File: src/rtl/cmi_mem_slave.sv
// CMI slave for a local memory array: decodes address cycles, runs a
// req/ack access on the memory port and returns one CMI response cycle.
module cmi_mem_slave #(
  parameter int                  ADDR_BITS = 22,
  parameter logic [23:ADDR_BITS] BASE_SEL  = '0,
  parameter int                  TIMEOUT   = 63
) (
  input  logic                 b_clk_l,
  input  logic                 mseq_init_l,
  input  logic                 dbbz_l,
  input  logic [31:0]          cmi_h,
  output logic [31:0]          cmi_out_h,
  output logic                 cmi_oe_h,
  output logic                 dbbz_out_l,
  output logic [1:0]           st_out_l,
  output logic                 mem_req_h,
  output logic                 mem_we_h,
  output logic [ADDR_BITS-3:0] mem_addr_h,
  output logic [3:0]           mem_be_h,
  output logic [31:0]          mem_wdata_h,
  input  logic [31:0]          mem_rdata_h,
  input  logic                 mem_ack_h,
  input  logic                 mem_err_h,
  output logic                 lock_h
);

  typedef enum logic [1:0] {
    IDLE, WDAT, ACC, RESP
  } state_t;

  localparam logic [5:0] TMO = 6'(TIMEOUT);
  localparam logic [2:0] F_RD_LOCK = 3'b001;
  localparam logic [2:0] F_WR_UNLK = 3'b101;

  state_t      state, nxt;
  logic        dbbz_del_h;
  logic [5:0]  cnt;
  logic [2:0]  func_q;
  logic [31:0] rdata_q;
  logic        err_q;
  logic        fn_ok;
  logic        accept;
  logic        acc_done;
  logic        resp_oe;

  wire       addr_cyc = ~dbbz_l & dbbz_del_h;
  wire [2:0] fn       = cmi_h[27:25];
  wire       unused_bits = ^{cmi_h[24], cmi_h[1:0]};

  always_comb begin
    fn_ok = 1'b0;
    unique case (fn)
      3'b000, 3'b001, 3'b010,
      3'b100, 3'b101: fn_ok = 1'b1;
      default:        fn_ok = 1'b0;
    endcase
  end

  assign accept   = addr_cyc & fn_ok &
                    (cmi_h[23:ADDR_BITS] == BASE_SEL);
  assign acc_done = mem_ack_h | (cnt == TMO);

  always_ff @(posedge b_clk_l or negedge mseq_init_l) begin
    if (!mseq_init_l) state <= IDLE;
    else              state <= nxt;
  end

  always_comb begin
    nxt = state;
    unique case (state)
      IDLE: if (accept) nxt = fn[2] ? WDAT : ACC;
      WDAT: nxt = ACC;
      ACC:  if (acc_done) nxt = RESP;
      RESP: nxt = IDLE;
      default: nxt = IDLE;
    endcase
  end

  // Outputs decode registered state only, never live inputs.
  always_comb begin
    resp_oe    = (state == RESP) & ~mem_we_h;
    dbbz_out_l = ~((state == WDAT) | (state == ACC));
    mem_req_h  = (state == ACC);
    st_out_l   = (state == RESP) ? {err_q, 1'b0} : 2'b11;
    cmi_oe_h   = resp_oe;
    cmi_out_h  = resp_oe ? rdata_q : 32'h0;
  end

  always_ff @(posedge b_clk_l or negedge mseq_init_l) begin
    if (!mseq_init_l) begin
      dbbz_del_h  <= 1'b1;
      cnt         <= '0;
      func_q      <= '0;
      mem_we_h    <= 1'b0;
      mem_be_h    <= '0;
      mem_addr_h  <= '0;
      mem_wdata_h <= '0;
      rdata_q     <= '0;
      err_q       <= 1'b0;
      lock_h      <= 1'b0;
    end else begin
      dbbz_del_h <= dbbz_l;
      cnt        <= (state == ACC) ? cnt + 6'd1 : 6'd0;
      if (state == IDLE && accept) begin
        func_q     <= fn;
        mem_we_h   <= fn[2];
        mem_be_h   <= fn[2] ? cmi_h[31:28] : 4'hf;
        mem_addr_h <= cmi_h[ADDR_BITS-1:2];
      end
      if (state == WDAT) mem_wdata_h <= cmi_h;
      if (state == ACC) begin
        if (mem_ack_h) begin
          rdata_q <= mem_rdata_h;
          err_q   <= mem_err_h;
        end else if (cnt == TMO) begin
          err_q <= 1'b1;
        end
      end
      // Lock changes land together with the response cycle.
      if (state == ACC && acc_done) begin
        if (func_q == F_RD_LOCK && mem_ack_h && !mem_err_h)
          lock_h <= 1'b1;
        if (func_q == F_WR_UNLK)
          lock_h <= 1'b0;
      end
    end
  end

endmodule

File: config.mk
export PLATFORM = asap7
export DESIGN_NAME = cmi_mem_slave
export DESIGN_NICKNAME = d
export VERILOG_FILES = /design/src/rtl/cmi_mem_slave.sv
export SDC_FILE = /design/constraint.sdc
export NUM_CORES = 1
export LEC_CHECK = 0
export BUFFER_PORTS_ARGS = -buffer_cell BUFx3_ASAP7_75t_R
export CAP_MARGIN = 10
export CORE_ASPECT_RATIO = 1.75
export CORE_UTILIZATION = 41
export CORNER = BC
export DETAILED_ROUTE_END_ITERATION = 10
export PLACE_DENSITY = 0.76
export SYNTH_ARGS = -nofsm -noshare
export SYNTH_HDL_FRONTEND = slang
export SYNTH_SLANG_ARGS = --single-unit
File: constraint.sdc
# times in ps, capacitances in fF
create_clock -name b_clk_l -period 360 [get_ports b_clk_l]
set_input_delay 54 -clock b_clk_l [delete_from_list [all_inputs] [get_ports b_clk_l]]
set_output_delay 54 -clock b_clk_l [all_outputs]
set_load 1 [all_outputs]
# [Word-level counts from Yosys, hierarchy flattened]
# Cells that the tools add are included.
[totals] regBits=103 inputBits=69 out_inout_bits=95 elab_cells=61
[op_classes] add_sub_neg=1 eq_ne=12 n_mux=13 bitwise_logic=9 reduce_logical=15
[ops] cell="2-to-1 mux 32 bit" count=1
[ops] cell="equality test 3 bit (second input constant)" count=3
[ops] cell="2-to-1 mux 2 bit" count=4
[ops] cell="case mux 2 bit (4 select lines)" count=1
[ops] cell="AND reduction 2 bit" count=4
[ops] cell="adder 6 x 1 -> 6 bit (second input constant)" count=1
[ops] cell="equality test 3 x 1 -> 1 bit (second input constant)" count=2
[ops] cell="equality test 6 bit (second input constant)" count=1
[ops] cell="2-to-1 mux 6 bit" count=1
[ops] cell="2-to-1 mux 1 bit" count=5
[ops] cell="OR reduction 5 bit" count=1
[ops] cell="AND 1 bit" count=4
[ops] cell="equality test 2 bit (second input constant)" count=2
[ops] cell="logical AND 1 bit" count=4
[ops] cell="zero test 2 bit" count=2
[ops] cell="2-to-1 mux 4 bit" count=1
[ops] cell="nonzero test 2 bit" count=2
[ops] cell="equality test 3 x 2 -> 1 bit (second input constant)" count=1
[ops] cell="zero test 3 bit" count=1
[ops] cell="NOT 1 bit" count=3
[ops] cell="equality test 2 x 1 -> 1 bit (second input constant)" count=1
[ops] cell="inequality test 2 x 1 -> 1 bit (second input constant)" count=1
[ops] cell="inequality test 2 bit (second input constant)" count=1
[ops] cell="OR 1 bit" count=2
[ops] cell="zero test 1 bit" count=1

# [Depth between registers and ports, before layout]
# Gate-level depths: netlist of run 1.
[depth] word_depth=7 depth_mapped=7 mapped_depth_nobuf=4

# [Worst setup path after synthesis of run 1]
# Ideal clock, no wire load.
[synth_timing] path_kind="register -> output" from="register state[1]" to="output cmi_out_h[10]" arrival_time_ps=141.2 required_time_ps=306.0 setup_slack_ps=164.8 path_stages_with_launch=6 path_buffers=2 cell_sequence="DFFASRHQNx1 > BUFx3 > NOR2x1 > NAND2x1 > BUFx2 > NOR2x1"
[synth_between] elab_chain_cells=3
[synth_lines] item="from (decl)" line="35" text="state_t state, nxt;"
[synth_lines] item="from (signal assigned)" line="65" text="else state <= nxt;"
[synth_lines] item="equality test 2 bit" line="81" text="resp_oe = (state == RESP) & ~mem_we_h;"
[synth_lines] item="AND 1 bit" line="81"
[synth_lines] item="2-to-1 mux 32 bit" line="86" text="cmi_out_h = resp_oe ? rdata_q : 32'h0;"
[synth_lines] item="to (decl)" line="12" text="output logic [31:0] cmi_out_h,"
# Every way passes these cells.

# [Final worst setup path of run 1]
[layout_timing] from="register state[0]" to="output cmi_out_h[27]"
# Same word-level chain as after synthesis.

==> results.py, run 1 <==
metrics = {
    "setup_path": {
        "timing.critical_path.from": "state[0]",
        "worst_path_dominant_cell_family": "flip-flops",
        "cp.required_ps": 306,
        "crit_buf_inv": 2,
        "slowest_stage": "DFFASRHQNx1",
        "r2r_start": "state[0]",
        "slowest_delay_ps": 63,
        "start_kind": "flop",
        "crit_path_end_kind": "output pin",
        "cp_max_fo": 33,
        "worstSetupPathType": "flop to output pin",
        "path_cells": "NOR2x1, NAND2x1, BUFx3, NOR2x1, BUFx3",
        "critical_path_arrival_ps": 240,
    },
    "final_layout": {
        "mostFrequentLayoutCells": "BUFx3 (167), DFFASRHQNx1 (102), TIEHIx1 (102)",
        "nets": 775,
        "drive_above_1_share": 0.367,
        "layout.cells.non_filler": 835,
        "multi_input_area_um2": 23.6,
        "area_growth_pct": 33.6,
        "seqCellArea_um2": 38.7,
        "n_fill_cell": 881,
        "layout_commonest_cell": "BUFx3",
        "insertedDiodeCount": 0,
    },
    "job": {
        "drv_cap": 0,
    },
    "timing": {
        "report.final.slew_viol_count": 0,
        "rsz0062_at_grt": "no",
        "max_slew_margin": 0.482,
        "worst_pin_slew_ps": 166,
        "finalSetupViolations": 0,
        "timing.final.crit_share": 0.817,
        "clock.fmax_mhz": 3400,
        "tns_ps": 0,
        "hold_violations": 0,
        "fin_crit_ps": 294,
        "finClkSkew_ps": 3.74,
    },
    "global_routing": {
        "grt_overflow": 0,
        "grt_start_max_net_pins": 49,
        "track_usage": 0.0831,
        "first_global_vias": 4752,
        "grt_pass1_wl_um": 2400,
    },
    "route": {
        "firstDrtPassIters": 4,
        "vias_per_cell": 5.80,
        "via_count": 4845,
        "drtIter0Drc": 121,
        "antenna_left": 0,
        "wire_per_inst_um": 1.81,
        "drc": 0,
        "drt_wl_total_um": 1520,
    },
    "die": {
        "row_count": 62,
        "core-area_um2": 162,
        "die_x_um": 11.7,
        "dieArea_um2": 223,
        "ios": 164,
        "initial_core_util": 0.420,
        "die_h_um": 19.0,
    },
    "clocking": {
        "htree_num_levels": 3,
        "cts_max_path_buffers": 2,
        "numCtsBuffers": 9,
        "cts_setup_buffers": 0,
        "cts-root-buf": "BUFx4",
        "clkTransAtPathRegs_ps": 24,
        "ctsHoldBuffers": 1,
        "cts_tree": "built",
        "cts_resized": 0,
        "clk_latency_ps": 50,
        "cts.sinks": 102,
    },
    "logic_synthesis": {
        "synth-simple-area-share": 0.207,
        "synth_top_area_share": 0.568,
        "synth_top_cell_by_area": "DFFASRHQNx1",
        "yosys_warnings": 1,
        "synth-compound-area-share": 0.135,
        "yosys.cell_types.count": 23,
        "synth_xor_area_frac": 0.00472,
        "ys_ff_latch": 102,
        "netlist_area_um2": 68.0,
        "yosysSeqAreaShare": 0.568,
        "yosys.area_share.adder": 0,
        "syn_avg_cell_area_um2": 0.151,
        "synth_comb_area_leader": "simple AND/OR/NAND/NOR gates",
        "ys_top_cells_by_area": "DFFASRHQNx1 (57%), OA21x2 (8.7%), NAND2x1 (8.4%), AND3x1 (4.5%), NOR2x1 (4.5%)",
        "synth_cells": 451,
    },
    "pwr": {
        "p_per_area_nw_per_um2": 21100,
        "ir_worst_vdd_uv": 6140,
        "power_leakage_nw": 45.4,
    },
    "placed_design": {
        "gp_congestion": 0.550,
        "io_buffers": 163,
        "dpl.hpwl_um": 1200,
        "dpl.cell_count": 818,
    },
    "outcome": {
        "outcome": "completed",
    },
    "worst_hold_path": {
        "hold_path_class": "input port to async pin",
    },
}
==> cell usage after synthesis, drive strengths merged <==
cell and number:
DFFASRHQN 102, INV 65, NAND2 65, OA21 58, AND3 35, NOR2 35
AO21 30, BUF 28, AND2 9, OR3 9, OR4 5, AOI21 3
XOR2 2, AOI22 1, OAI21 1, OR2 1, OR5 1, TIEHI 1
==> through the flow <==
step           setup WS (ps)  hold slack (ps)  instance area [µm²]  utilization  power [mW]
3_3_place_gp             113             39.9                 88.1        0.545        1.66
5_1_grt                 55.2             9.84                 90.9        0.562        1.99
3_5_place_dp             110             40.8                 88.5        0.547        1.67
6_report                65.7             8.82                 90.9        0.562        1.92
4_1_cts                 67.5             11.1                 90.9        0.562        1.93
2_1_floorplan            165             28.2                 72.4            -        1.39
==> final cells by class <==
cell class	count	area share
clock buffers	11	0.0152
clock inverters	5	0.0104
inverters	65	0.0318
multi-input cells	255	0.260
flip-flops and latches	102	0.426
well taps	124	0.0398
tie cells	102	0.0491
repair buffers	171	0.168
==> worst register-to-register path, delay by kind of cell, from the launching register on <==
| kind | cells | stage delay [ps] |
|---|---|---|
| and+or+nand+nor | 2 | 95 |
| DFF | 1 | 63 |
| buffers and inverters | 2 | 62 |
| AOI/OAI and AO/OA | 1 | 18 |
==> routing by layer <==
layer,routed length [µm],track usage
M4,145,0.0237
M5,102,0.0393
M6,0,0
M7,0,0
M3,777,0.174
M2,490,0.170
==> registers in the layout, indices dropped and copies added (netlist names) <==
| name | count |
|---|---|
| cnt | 6 |
| dbbz_del_h | 1 |
| err_q | 1 |
| func_q | 2 |
| lock_h | 1 |
| mem_addr_h | 20 |
| mem_be_h | 4 |
| mem_wdata_h | 32 |
| mem_we_h | 1 |
| rdata_q | 32 |
| state | 2 |
==> final timing paths <==
| kind | slack (ps) | to | depth (start not counted) |
|---|---|---|---|
| min reg2reg | 41 | lock_h | 1 |
| min in group b_clk_l | 13 | dbbz_del_h | 2 |
| max reg2reg | 110 | rdata_q[5] | 5 |
| max in group asynchronous | 255 | mem_wdata_h[6] | 3 |
| min | 9 | rdata_q[27] | 1 |
| max | 66 | cmi_out_h[27] | 5 |
==> kinds of logic (layout without fill, tap and decap cells) <==
family / after synthesis / after routing
flip-flops: 102 / 102
AND/OR/NAND/NOR: 160 / 160
XOR/XNOR: 2 / 2
other: 1 / 102
buffers and inverters: 93 / 252
AO/OA/AOI/OAI: 93 / 93
==> power breakdown <==
group	switching, mW	leakage, nW	internal [mW]
sequential	0.138	12.2	0.705
combinational	0.355	31.7	0.459
clock	0.153	1.57	0.110
No activity file was read; power rests on OpenSTA's default activity.
==> inputs of run 2 (changes only) <==
Settings changed: ABC_AREA from default to 1, PLACE_DENSITY 0.76 to 0.78.
Clock period 360 ps to 270 ps, I/O delays scaled along.
==> results.py, run 2 <==
metrics = {
    "logic_synthesis": {
        "synth_cells": 488,
        "ys_ff_latch": 102,
        "ys_top_cells_by_area": "DFFASRHQNx1 (56%), NOR2x1 (13%), AO21x1 (8.2%), INVx1 (6.1%), AOI21x1 (4.4%)",
        "synth_commonest_cells": "NOR2x1 (103), DFFASRHQNx1 (102), INVx1 (97)",
        "yosys_warnings": 1,
        "async_flop_share": 1.00,
        "synth_top_cell_by_area": "DFFASRHQNx1",
        "yosys.cell_types.count": 23,
        "netlist_area_um2": 69.6,
        "ys.flop_type": "DFFASRHQNx1",
        "yosysSeqAreaShare": 0.555,
        "syn_avg_cell_area_um2": 0.143,
        "yosysMostFrequentCell": "NOR2x1",
        "synth_top_area_share": 0.555,
    },
    "timing": {
        "report.final.slew_viol_count": 0,
        "timing.final.crit_share": 0.950,
        "finalWorstSetupSlack_ps": 13.6,
        "rsz0062_at_grt": "no",
        "worst_pin_slew_ps": 134,
        "finClkSkew_ps": 3.46,
        "hold_slack_ps": 1.53,
        "hold_violations": 0,
        "finalSetupViolations": 0,
        "tns_ps": 0,
        "fin_crit_ps": 256,
        "clock.fmax_mhz": 3900,
        "max_slew_margin": 0.582,
    },
    "clocking": {
        "cts.sinks": 102,
        "clk_latency_ps": 50,
        "clkTransAtPathRegs_ps": 22,
        "cts_tree": "built",
        "cts_max_path_buffers": 2,
        "numCtsBuffers": 9,
        "htree_num_levels": 3,
        "cts-root-buf": "BUFx4",
    },
    "die": {
        "die_x_um": 11.9,
        "ios": 164,
        "row_count": 63,
        "die_h_um": 19.2,
        "initial_core_util": 0.419,
        "dieArea_um2": 228,
        "core-area_um2": 166,
    },
    "pwr": {
        "combPwrFrac": 0.423,
        "finalPower_mw": 2.50,
        "switching_share": 0.345,
        "power_frac_seq": 0.439,
        "ir_worst_vdd_uv": 8060,
        "p_per_area_nw_per_um2": 25600,
        "pwr-share-clk": 0.138,
        "power_leakage_nw": 47.6,
        "power.internal_mw": 1.64,
        "p_switching_uw": 863,
    },
    "setup_path": {
        "crit_path_end_kind": "output pin",
        "path_cells": "INVx3, NAND2x1, NOR2x2, BUFx6f, AND2x2, BUFx3",
        "cp_max_fo": 22,
        "start_kind": "flop",
        "cp.required_ps": 230,
        "critical_path_arrival_ps": 216,
        "slowest_delay_ps": 50,
        "worstSetupPathType": "flop to output pin",
        "slowest_stage": "DFFASRHQNx1",
    },
    "route": {
        "via_count": 5179,
        "antenna_left": 0,
        "drc": 0,
        "drt_wl_total_um": 1490,
        "vias_per_cell": 5.47,
        "wire_per_inst_um": 1.58,
        "drtIter0Drc": 60,
        "firstDrtPassIters": 2,
    },
    "placed_design": {
        "gp_congestion": 0.540,
        "place_ws_ps": 51.8,
        "dpl.hpwl_um": 1150,
        "io_buffers": 163,
    },
    "global_routing": {
        "grt_pass1_wl_um": 2400,
        "grt_start_max_net_pins": 49,
        "grt_overflow": 0,
        "track_usage": 0.0806,
        "first_global_vias": 5129,
    },
    "job": {
        "drv_cap": 0,
    },
    "outcome": {
        "outcome": "completed",
    },
    "final_layout": {
        "seqCellArea_um2": 38.7,
        "area_growth_pct": 40.6,
        "layout_commonest_cell": "BUFx3",
        "drive_above_1_share": 0.361,
        "nets": 884,
        "final_util": 0.589,
        "multi_input_area_um2": 24.5,
        "n_fill_cell": 855,
        "mostFrequentLayoutCells": "BUFx3 (169), DFFASRHQNx1 (102), TIEHIx1 (102)",
        "insertedDiodeCount": 0,
        "reg_top3": "mem_wdata_h: 32 flops, rdata_q: 32 flops, mem_addr_h: 20 flops",
    },
    "worst_hold_path": {
        "hold_path_class": "input port to flop",
    },
}
run 2: cell types whose count changed in the layout (fill, tap and decap cells not counted), sizes merged, moves of 4 or more:
cell	delta
BUF	+69
NOR2	+69
OA21	-57
NAND2	-49
AO21	+35
INV	+34
AND3	-28
AND2	+24
AOI21	+23
OR3	-8
OR4	-5
OAI21	+4
run 2: final timing paths:
kind / startpoint / to / slack, ps / cells past startpoint
max: state[1] / cmi_out_h[30] / 14 / 6
min in group asynchronous: mseq_init_l / rdata_q[21] / 2 / 1
min: cmi_h[12] / mem_addr_h[10] / 2 / 3
min reg2reg: mem_addr_h[12] / mem_addr_h[12] / 39 / 1
max reg2reg: state[0] / mem_addr_h[0] / 73 / 6
max in group asynchronous: mseq_init_l / mem_wdata_h[9] / 190 / 2
run 2: power groups by stage:
stage	Clock, mW	Sequential, mW	Combinational, mW
final	0.346	1.10	1.06
after CTS	0.351	1.10	1.05
after detailed placement	0	1.12	1.04
after global routing	0.365	1.12	1.12
after floorplan	0	1.10	0.680
after global placement	0	1.11	1.02
run 2: final cells by class:
class,count,share of cell area
Timing Repair Buffer,237,0.207
Tap cell,126,0.0375
Multi-Input combinational cell,263,0.250
Tie cell,102,0.0456
Sequential cell,102,0.395
Inverter,100,0.0453
Clock buffer,14,0.0179
Clock inverter,2,0.00149
run 2: logic make-up (layout without fill, tap and decap cells):
group                  Yosys count  in the layout  synth area share
AND/OR/NAND/NOR                164            164             0.211
buffers and inverters          122            353            0.0938
flip-flops                     102            102             0.555
AO/OA/AOI/OAI                   99             99             0.140
other                            1            102          0.000628
run 2: timing repair:
action                                 CTS  global route
hold buffers                            31            30
gates resized for setup                  0             1
setup buffers                            1             0
setup endpoints to repair               21            21
endpoints found under the hold margin   30            34
run 2: critical path: cells and delay by family (launching register included):
family / cells / cell delay [ps]
buf+inv: 3 / 52
flops: 1 / 50
simple gates: 3 / 60
run 2: stage by stage:
stage	std cells	cell area (µm²)
after floorplan	589	74.1
after global placement	868	91.4
after detailed placement	868	91.4
after CTS	916	95.6
after global routing	946	97.9
final	946	97.9
run 2: per-layer routing:
layer  vias to the layer above  routed length [µm]  GRT usage
M1                        2007                   -          -
M2                        2793                 516      0.160
M3                         299                 775      0.172
M4                          80                 130     0.0297
M5                           0                  68     0.0326
M6                           0                   0          0
M7                           -                   0          0
==> inputs of run 3 (changes only) <==
Settings changed: PLACE_DENSITY 0.78 to 0.77.
==> results.py, run 3 (same netlist as run 2, synthesis figures left out) <==
metrics = {
    "outcome": {
        "outcome": "completed",
    },
    "final_layout": {
        "reg_top3": "mem_wdata_h: 32 flops, rdata_q: 32 flops, mem_addr_h: 20 flops",
        "insertedDiodeCount": 0,
        "mostFrequentLayoutCells": "BUFx3 (167), DFFASRHQNx1 (102), TIEHIx1 (102)",
        "final_util": 0.583,
        "nets": 877,
        "area_growth_pct": 39.1,
        "drive_above_1_share": 0.355,
        "layout_commonest_cell": "BUFx3",
    },
    "clocking": {
        "cts-root-buf": "BUFx4",
        "cts_setup_buffers": 0,
        "clk_latency_ps": 50,
        "htree_num_levels": 3,
        "numCtsBuffers": 9,
        "clkTransAtPathRegs_ps": 25,
        "cts_max_path_buffers": 2,
        "cts.sinks": 102,
        "cts_tree": "built",
    },
    "worst_hold_path": {
        "hold_end": "mem_be_h[0]",
        "min_path_cells": 3,
        "hold_path_startpoint": "cmi_h[28]",
        "hold_path_class": "input port to flop",
    },
    "timing": {
        "hold_slack_ps": 1.74,
        "clock.fmax_mhz": 3870,
        "worst_pin_slew_ps": 138,
        "hold_violations": 0,
        "timing.final.crit_share": 0.957,
        "tns_ps": 0,
        "max_slew_margin": 0.569,
        "report.final.slew_viol_count": 0,
        "rsz0062_at_grt": "no",
        "finalSetupViolations": 0,
        "finClkSkew_ps": 5.43,
        "fin_crit_ps": 258,
    },
    "route": {
        "antenna_left": 0,
        "drtIter0Drc": 112,
        "firstDrtPassIters": 3,
        "via_count": 5081,
        "drc": 0,
        "drt_wl_total_um": 1460,
        "wire_per_inst_um": 1.55,
        "vias_per_cell": 5.42,
        "wl_m2_um": 484,
        "wl_m3_um": 757,
        "m4_length_um": 141,
    },
    "setup_path": {
        "slowest_delay_ps": 50,
        "worstSetupPathType": "flop to output pin",
        "worst_r2r_path_depth": 6,
        "cp_max_fo": 21,
        "rrSetupSlack_ps": 65,
        "start_kind": "flop",
        "path_cells": "INVx3, NAND2x1, NOR2x2, BUFx6f, AND2x2, BUFx3",
        "worst_path_dominant_cell_family": "simple AND/OR/NAND/NOR gates",
        "crit_path_end_kind": "output pin",
        "r2r_start": "state[0]",
        "cp.required_ps": 230,
        "critical_path_arrival_ps": 218,
        "r2r-end": "rdata_q[27]",
        "crit_buf_inv": 3,
        "slowest_stage": "DFFASRHQNx1",
    },
    "die": {
        "die_h_um": 19.2,
        "dieArea_um2": 228,
        "initial_core_util": 0.419,
        "core-area_um2": 166,
        "ios": 164,
        "die_x_um": 11.9,
        "row_count": 63,
    },
    "global_routing": {
        "grt_pass1_wl_um": 2330,
        "grt_start_max_net_pins": 66,
        "first_global_vias": 5041,
        "grt_overflow": 0,
        "track_usage": 0.0782,
    },
    "placed_design": {
        "dpl.hpwl_um": 1120,
        "io_buffers": 163,
        "gp_congestion": 0.565,
    },
    "pwr": {
        "finalPower_mw": 2.44,
        "power_leakage_nw": 46.9,
        "ir_worst_vdd_uv": 8260,
        "p_per_area_nw_per_um2": 25200,
    },
    "job": {
        "drv_cap": 0,
    },
}
## run 3: stage by stage
step	instance area [µm²]	std cells	worst slack [ps]
floorplan	74.1	589	90.3
global placement	91.2	866	62.9
detailed placement	91.2	866	58.6
CTS	95.1	914	1.65
global route	96.9	938	1.39
finish	96.9	938	11.6
## run 3: where the power goes
part           leakage [nW]  internal [mW]  switching (mW)  total, mW
clock network          1.10          0.113           0.183      0.296
logic                  34.0          0.566           0.482       1.05
registers              11.8          0.907           0.190       1.10
total                  46.9           1.59           0.855       2.44
## run 3: per-layer routing
| metal | global-route usage | vias up | share of wire |
|---|---|---|---|
| M1 | - | 1992 | - |
| M2 | 0.150 | 2737 | 0.33 |
| M3 | 0.168 | 269 | 0.52 |
| M4 | 0.0340 | 83 | 0.097 |
| M5 | 0.0303 | 0 | 0.050 |
| M6 | 0 | 0 | 0 |
| M7 | 0 | - | 0 |
## run 3: final cells by class
cell class	instances	area [µm²]
tie cells	102	4.46
well taps	126	3.67
repair buffers	230	19.6
clock buffers	12	1.24
multi-input cells	263	24.5
fillers	848	69.4
inverters	100	4.43
flip-flops and latches	102	38.7
clock inverters	3	0.248
## run 3: how the worst max path moves through the flow
stage / startpoint / to / slack [ps] / cells past startpoint
CTS: state[1] / cmi_out_h[23] / 2 / 6
global route: state[1] / cmi_out_h[22] / 1 / 6
floorplan: state[0] / cmi_out_h[10] / 90 / 5
global placement: state[1] / cmi_out_h[29] / 63 / 6
detailed placement: state[1] / cmi_out_h[23] / 59 / 6
finish: state[1] / cmi_out_h[29] / 12 / 6
## run 3: worst reg2reg max path, stage delays in order, from the launching register on
cell and delay [ps]:
DFFASRHQNx1 49, BUFx3 22, NAND2x2 16, NOR2x2 12, BUFx6f 26, NOR2x1 50, AO21x1 16
## run 3: timing repair
action / 4_1_cts / 5_1_grt
hold buffers: 33 / 24
hold endpoints to repair: 36 / 29
endpoints found under the setup margin: 0 / 20
gates resized for setup: 0 / 1
